## src/rtl/seq_divider.sv

```systemverilog
// Sequential restoring divider: 7-bit dividend by 4-bit divisor, one quotient bit per cycle.
// Optional macro DIV_ZERO_CHECK_EN short-circuits divide-by-zero and raises dz.
module seq_divider (
    input  logic       clk,
    input  logic       rst,
    input  logic       start,
    input  logic [6:0] dividend,
    input  logic [3:0] divisor,
    output logic       busy,
    output logic       done,
    output logic [6:0] quotient,
    output logic [3:0] remainder,
    output logic       dz
);

    typedef enum logic [1:0] {StIdle, StRun, StDone} state_e;

    state_e     state_q, state_d;
    logic [2:0] cnt_q, cnt_d;
    logic [6:0] dvd_q, dvd_d;
    logic [3:0] dvs_q, dvs_d;
    logic [3:0] rem_q, rem_d;
    logic [6:0] quo_q, quo_d;
    logic [3:0] rmd_q, rmd_d;
    logic       busy_q, busy_d;
    logic       done_q, done_d;
`ifdef DIV_ZERO_CHECK_EN
    logic       dz_q, dz_d;
`endif

    logic [4:0] part;
    logic [4:0] diff;
    logic       qbit;
    logic [3:0] rem_step;

    // Quotient bits shift into the dividend register as dividend bits shift out.
    always_comb begin
        part     = {rem_q, dvd_q[6]};
        diff     = part - {1'b0, dvs_q};
        qbit     = (part >= {1'b0, dvs_q});
        rem_step = qbit ? diff[3:0] : part[3:0];

        state_d = state_q;
        cnt_d   = cnt_q;
        dvd_d   = dvd_q;
        dvs_d   = dvs_q;
        rem_d   = rem_q;
        quo_d   = quo_q;
        rmd_d   = rmd_q;
`ifdef DIV_ZERO_CHECK_EN
        dz_d    = dz_q;
`endif

        case (state_q)
            StIdle, StDone: begin
                if (start) begin
                    dvd_d   = dividend;
                    dvs_d   = divisor;
                    rem_d   = 4'd0;
                    cnt_d   = 3'd6;
                    state_d = StRun;
                end else if (state_q == StDone) begin
                    state_d = StIdle;
                end
            end
            StRun: begin
`ifdef DIV_ZERO_CHECK_EN
                if (dvs_q == 4'd0) begin
                    state_d = StDone;
                    quo_d   = 7'h7F;
                    rmd_d   = dvd_q[3:0];
                    dz_d    = 1'b1;
                    cnt_d   = 3'd0;
                end else
`endif
                begin
                    rem_d = rem_step;
                    dvd_d = {dvd_q[5:0], qbit};
                    if (cnt_q == 3'd0) begin
                        state_d = StDone;
                        quo_d   = {dvd_q[5:0], qbit};
                        rmd_d   = rem_step;
`ifdef DIV_ZERO_CHECK_EN
                        dz_d    = 1'b0;
`endif
                    end else begin
                        cnt_d = cnt_q - 3'd1;
                    end
                end
            end
            default: state_d = StIdle;
        endcase

        busy_d = (state_d == StRun);
        done_d = (state_d == StDone);
    end

    always_ff @(posedge clk or posedge rst) begin
        if (rst) begin
            state_q <= StIdle;
            cnt_q   <= 3'd0;
            dvd_q   <= 7'd0;
            dvs_q   <= 4'd0;
            rem_q   <= 4'd0;
            quo_q   <= 7'd0;
            rmd_q   <= 4'd0;
            busy_q  <= 1'b0;
            done_q  <= 1'b0;
`ifdef DIV_ZERO_CHECK_EN
            dz_q    <= 1'b0;
`endif
        end else begin
            state_q <= state_d;
            cnt_q   <= cnt_d;
            dvd_q   <= dvd_d;
            dvs_q   <= dvs_d;
            rem_q   <= rem_d;
            quo_q   <= quo_d;
            rmd_q   <= rmd_d;
            busy_q  <= busy_d;
            done_q  <= done_d;
`ifdef DIV_ZERO_CHECK_EN
            dz_q    <= dz_d;
`endif
        end
    end

    assign busy      = busy_q;
    assign done      = done_q;
    assign quotient  = quo_q;
    assign remainder = rmd_q;
`ifdef DIV_ZERO_CHECK_EN
    assign dz        = dz_q;
`else
    assign dz        = 1'b0;
`endif

endmodule

```

## config.mk

```make
export PLATFORM = ihp-sg13g2
export DESIGN_NAME = seq_divider
export DESIGN_NICKNAME = d
export VERILOG_FILES = /design/src/rtl/seq_divider.sv
export SDC_FILE = /design/constraint.sdc
export NUM_CORES = 1
export LEC_CHECK = 0
export BUFFER_PORTS_ARGS = -buffer_cell sg13g2_buf_2
export CORE_MARGIN = 24
export CORE_UTILIZATION = 56
export DETAILED_ROUTE_END_ITERATION = 10
export PLACE_DENSITY = 0.91
export RECOVER_POWER = 25
export SETUP_SLACK_MARGIN = 0.5
export SLEW_MARGIN = 15
export SYNTH_ARGS = -nofsm -noshare
export SYNTH_HDL_FRONTEND = slang
export SYNTH_SLANG_ARGS = --single-unit
```

## constraint.sdc

```tcl
create_clock -name clk -period 1.1 [get_ports clk]
set_input_delay 0.22 -clock clk [delete_from_list [all_inputs] [get_ports clk]]
set_output_delay 0.22 -clock clk [all_outputs]
set_load 0.03 [all_outputs]
```

==> results of run 1 <==
[metal layers]
layer | GRT usage (%) | up-vias | share of wire (%)
Metal2 | 19.7 | 803 | 55
Metal5 | 0 | - | 0.36
Metal3 | 8.97 | 114 | 34
Metal1 | - | 789 | -
Metal4 | 0.429 | 2 | 11
[path summary, 6_finish.rpt]
path	from	to	cells after the start
worst max-delay path	dvs_q[2]	remainder[1]	7
worst min-delay path	divisor[1]	dvs_q[1]	2
worst max register to register	dvs_q[2]	remainder[1]	7
worst min register to register	dvs_q[0]	dvs_q[0]	1
max in group asynchronous	rst	quotient[5]	3
min in group asynchronous	rst	remainder[1]	2
[registers in the layout (all words and copies together) (netlist names)]
signal     cells
done           1
dvs_q          4
dvd_q          7
rem_q          4
quotient       7
cnt_q          3
remainder      4
state_q        1
[power by group through the flow]
stage	Sequential [mW]	Clock [mW]	Combinational [mW]
finish	2.67	0.670	3.37
global placement	2.55	0	1.96
CTS	2.62	0.652	2.74
detailed placement	2.58	0	2.04
floorplan	2.72	0	1.42
global route	2.72	0.729	3.59
[worst max-delay path, stage by stage (launching register included)]
cell	delay [ns]
dfrbpq_1	0.21
inv_1	0.11
nor2_2	0.08
a221oi_1	0.17
buf_2	0.16
buf_2	0.10
nand3b_1	0.08
nand4_1	0.10
[repair_timing]
item / 4_1_cts / 5_1_grt
pin swaps: 10 / 12
setup buffers: 33 / 17
setup endpoints to repair: 44 / 44
gates cloned: 0 / 0
gates resized for setup: 59 / 35
[kinds of logic after synthesis]
| family | count (synthesis) | share of synthesized area (%) |
|---|---|---|
| AOI/OAI and AO/OA | 14 | 5.64 |
| buffers and inverters | 16 | 4.47 |
| other | 1 | 0.248 |
| and+or+nand+nor | 73 | 23.1 |
| xor gates and xnor gates | 2 | 0.993 |
| muxes | 22 | 13.6 |
| DFF | 31 | 51.9 |
[metrics by stage]
stage               worst slack, ns  utilization (%)  power (mW)  cells  cell area, um2
finish                      -0.0417             89.6        6.71    265            4390
global placement             0.0583             66.9        4.51    199            3270
global route                 -0.106             89.6        7.03    265            4390
floorplan                     0.108                -        4.13    159            2980
detailed placement          0.00228             66.9        4.63    199            3270
CTS                          0.0408             81.6        6.01    248            4000
[layout by cell type (no fill, tap or decap), drive strengths merged]
cell,synthesis,layout
nor2,18,18
o21ai,2,2
xor2,1,1
nor3,10,10
nand2,13,13
a221oi,4,4
inv,8,9
a21o,1,1
or4,1,1
nand4,6,6
nor2b,5,5
or2,1,1
dfrbpq,31,31
a21oi,3,3
buf,8,113
nand2b,6,6
a22oi,4,4
xnor2,1,1
and2,2,2
mux2,22,22
nand3,4,4
nand3b,6,6
and4,1,1
tielo,1,1
[area by class of cell]
| cell class | count | area share (%) |
|---|---|---|
| clock buffer | 15 | 3.97 |
| sequential | 31 | 35.5 |
| clock inverter | 1 | 0.124 |
| tie | 1 | 0.165 |
| multi-input combinational | 111 | 30.7 |
| inverter | 8 | 1.12 |
| timing repair buffer | 98 | 28.4 |
==> metrics, run 1 <==
largest net degree at the start of global routing 9; Syn Nets 173; Final setup violation count 6; Slew HR 90.6%; Die H 120 um; hold buffer count at CTS 0; # Max-Cap Violations 0; slack of the critical path -0.0417 ns; Vias 1708; footprint of the multi-input gates 0.00135 mm2; Nets 274; nature of the critical path endpoint flip-flop; Clk Latency, worst-skew pair 0.22 ns; violated checks negative setup slack; final WL 8220 um; Switching Fraction 32.0%; wire per inst 31.0 um; Root Driver buf_4; Initial DRC Count 137; CTS clk-pin slew, worst paths 0.04 ns; critical path class reg2reg; first-pass GRT wire length 10600 um; DIE AREA 0.0145 mm2; setup TNS -0.0763 ns; Initial DRT Pass Iterations 4; maximum vdd ir drop 0.00987 V; share of layout cells above drive strength 1 39.2%; Metal3 WL 2800 um; dominant cell type by area after synthesis dfrbpq_1; Gate power share 50.2%; DR WL Metal4 890 um; Slew Limit Fails 0; Clock Power Share 10.0%; Leak 81.6 nW; Max Freq 0.876 GHz; Synth top area share 51.9%; gr usage total 6.94%; synthesized instance count 159; H-tree depth 3; gp weighted congestion 0.508; TAP cells 0; Internal 4.56 mW; register-to-register setup slack -0.04 ns; Fillers 134; vias in the first global route 1564; drt via density 6.45; most frequent cell after synthesis dfrbpq_1; fin crit share 104%; post-synth cell types 33; WHS 0.197 ns; Synth area leaders dfrbpq_1 52%, mux2_1 14%, nor2_1 4.5%, nand2_1 3.0%, nor3_1 2.8%; Hold Path Class in2reg; # IOs 28; pwr/cell area 1530 mW/mm2; Core Rows 18; Post-Syn Area 0.00292 mm2; Hold Violations, Final 0; Layout Area Growth over Synthesis 50.1%; Critical Path Start Type flip-flop; CP Data Arrival Time 1.23 ns; sequential element share of the synthesized area 51.9%; antenna violation net count after detailed routing 0; Worst Max-Slew Pin Slew 0.236 ns; Core Region 0.00490 mm2; hpwl dp 4310 um; RSZ-0062 raised after global routing true; Most used DFF post-synth dfrbpq_1; DRC viols 0; total CTS buffers 9; switching pwr 2.15 mW; max-fanout violation count 0; starting density of the core 59.7%; Seq pwr share 39.8%; status finished with violations; initial antenna violation count 0; most common library cells after synthesis 31 x dfrbpq_1, 22 x mux2_1, 18 x nor2_1; clk sinks 31; Register Area 0.00156 mm2; CTS tree built; fin crit period 1.14 ns; syn_area_per_cell 18.4 um2; Synth Register Bits 31; Warnings, synthesis 1; diodes inserted 0; worst path required time 1.19 ns; I/O Buffers 26; CTS Buffer Depth 2; Die Span X 120 um; WL Metal2 4500 um; crit path max fanout 6; grt ovf 0; Final Skew 0.00730 ns
Power figures use the tool's default switching activity.
==> run 2: changes to the inputs <==
- CORE_MARGIN: 24 -> not set
- GPL_TIMING_DRIVEN: not set -> 0
- clock period: 1.1 -> 1.3 ns (I/O delays scaled with it)
==> run 2 against run 1 <==
Net effect: the run now ends clean; critical path type unchanged; die area decreased by 20%; register-to-register slack improved by 0.08 ns; highest routed layer unchanged; largest cell class unchanged; non-clock buffer count decreased by 3.
==> metrics, run 2 (same netlist as run 1, synthesis figures left out) <==
# IOs 28 (unchanged); worst path required time 1.40 ns (+0.21 ns); DP Worst Slack -0.0909 ns (-0.0932 ns); Initial DRC Count 260 (+90%); Die Span X 107 um (-11%); Crit-path slowest cell dfrbpq_2; max-fanout violation count 0 (unchanged); # Max-Cap Violations 0 (unchanged); Slew HR 88.6% (-2.0 points); Vias 1889 (+11%); most frequent cells in the layout 49 x buf_1, 25 x buf_2, 22 x mux2_1, 20 x buf_8, 18 x dfrbpq_2; grt ovf 0 (unchanged); Leak 85.2 nW (+4.5%); starting density of the core 59.7% (unchanged); TAP cells 0 (unchanged); share of layout cells above drive strength 1 40.1% (+0.83 points); slack of the critical path 0.0427 ns (+0.0844 ns); pwr/cell area 1320 mW/mm2 (-13%); Final setup violation count 0 (-6); Clk Latency, worst-skew pair 0.23 ns (about the same); H-tree depth 3 (unchanged); Max Freq 0.795 GHz (-9.2%); Worst Max-Slew Pin Slew 0.287 ns (+0.0513 ns); Critical Path Start Type flip-flop; gr usage total 9.70% (+2.8 points); Core Region 0.00490 mm2 (unchanged); fin crit share 96.7% (-7.1 points); first-pass GRT wire length 11700 um (+9.8%); Initial DRT Pass Iterations 5 (+1); Gate power share 50.8% (+0.6 points); nature of the critical path endpoint flip-flop; switching pwr 1.96 mW (-8.7%); vias in the first global route 1699 (+8.6%); Switching Fraction 33.6% (+1.6 points); Slew Limit Fails 0 (unchanged); Clock Power Share 10.1% (about the same); initial antenna violation count 0 (unchanged); diodes inserted 0 (unchanged); wire per inst 35.9 um (+16%); Core Rows 18 (unchanged); gp weighted congestion 0.475 (-6.6%); Nets 271 (-1.1%); hold buffer count at CTS 0 (unchanged); crit path cell chain nor2b_2, buf_1, buf_1, buf_1, buf_1, buf_1, buf_1, buf_1, buf_2, nand2_2, mux2_1, nand3b_1; antenna violation net count after detailed routing 0 (unchanged); CP Data Arrival Time 1.36 ns (+0.13 ns); RSZ-0062 raised after global routing true; final WL 9400 um (+14%); largest net degree at the start of global routing 9 (unchanged); Layout Area Growth over Synthesis 50.9%; Final Skew 0.0121 ns (+0.00478 ns); Hold Violations, Final 0 (unchanged); maximum vdd ir drop 0.0135 V (+37%); Post-Route Utilization 90.1% (+0.44 points); most frequent CP cell buf_1; CTS tree built; Hold Path Class in2reg; Fillers 116 (-13%); Seq pwr share 39.1% (-0.7 points); clk sinks 31 (unchanged); Root Driver buf_4; total CTS buffers 9 (unchanged); CTS clk-pin slew, worst paths 0.05 ns (about the same); DIE AREA 0.0115 mm2 (-20%); fin crit period 1.26 ns (+0.116 ns); I/O Buffers 26 (unchanged); DRC viols 0 (unchanged); drt via density 7.21 (+12%); Tot Pwr 5.84 mW (-13%); commonest non-fill, non-tap cell in the layout buf_1; status complete, no violations; Internal 3.88 mW (-15%); Critical Path Max Stage Delay 0.20 ns (about the same); WHS 0.221 ns (+0.0232 ns); CTS Buffer Depth 2 (unchanged); hpwl dp 4310 um (about the same); critical path class reg2reg; crit path max fanout 3 (-3); Die H 107 um (-11%); setup TNS 0 ns (+0.0763 ns)
## run 2: through the flow
step / cells / instance area, um2
5_1_grt: 262 / 4410
3_5_place_dp: 197 / 3300
2_1_floorplan: 159 / 2980
6_report: 262 / 4410
3_3_place_gp: 185 / 3210
4_1_cts: 257 / 4070
## run 2: worst paths after layout
path / startpoint / end / slack (ns) / cells after the start
setup / recovery: rem_q[2] / remainder[3] / 0.04 / 12
hold / removal: divisor[1] / dvs_q[1] / 0.22 / 2
setup reg to reg: rem_q[2] / remainder[3] / 0.04 / 12
hold reg to reg: quotient[1] / quotient[1] / 0.34 / 1
max in group asynchronous: rst / quotient[3] / 0.46 / 4
min in group asynchronous: rst / rem_q[2] / 0.51 / 3
## run 2: power by group through the flow
| stage | clock network [mW] | registers (mW) | logic, mW |
|---|---|---|---|
| after floorplan | 0 | 2.30 | 1.19 |
| after global placement | 0 | 2.17 | 1.65 |
| after detailed placement | 0 | 2.20 | 1.78 |
| after CTS | 0.554 | 2.17 | 2.34 |
| after global routing | 0.632 | 2.31 | 3.11 |
| final | 0.590 | 2.28 | 2.97 |
## run 2: critical path, delay by kind of cell (launching register included)
kind / cells / cell delay [ns]
DFF: 1 / 0.20
muxes: 1 / 0.11
buffers and inverters: 8 / 0.59
and+or+nand+nor: 3 / 0.22
## run 2: repair_timing
action                                  4_1_cts  5_1_grt
endpoints found under the setup margin       31       44
setup buffers                                44        5
resized for setup                            48       48
pin swaps                                    10        5
## run 2: layout make-up
type                            instances  area [um2]  area share, %
Clock buffer                           15         174           3.95
Multi-Input combinational cell        111        1350           30.6
Buffer                                  8         136           3.08
Sequential cell                        31        1550           35.2
Inverter                                8        58.1           1.32
Timing Repair Buffer                   87        1130           25.6
Clock inverter                          1        5.44          0.123
Tie cell                                1        7.26          0.164
## run 2: layer usage
layer	GRT usage [%]	routed length, um	up-vias
Metal1	-	-	777
Metal2	25.7	4300	909
Metal3	14.2	3780	189
Metal4	0.383	1270	14
Metal5	0	53	-
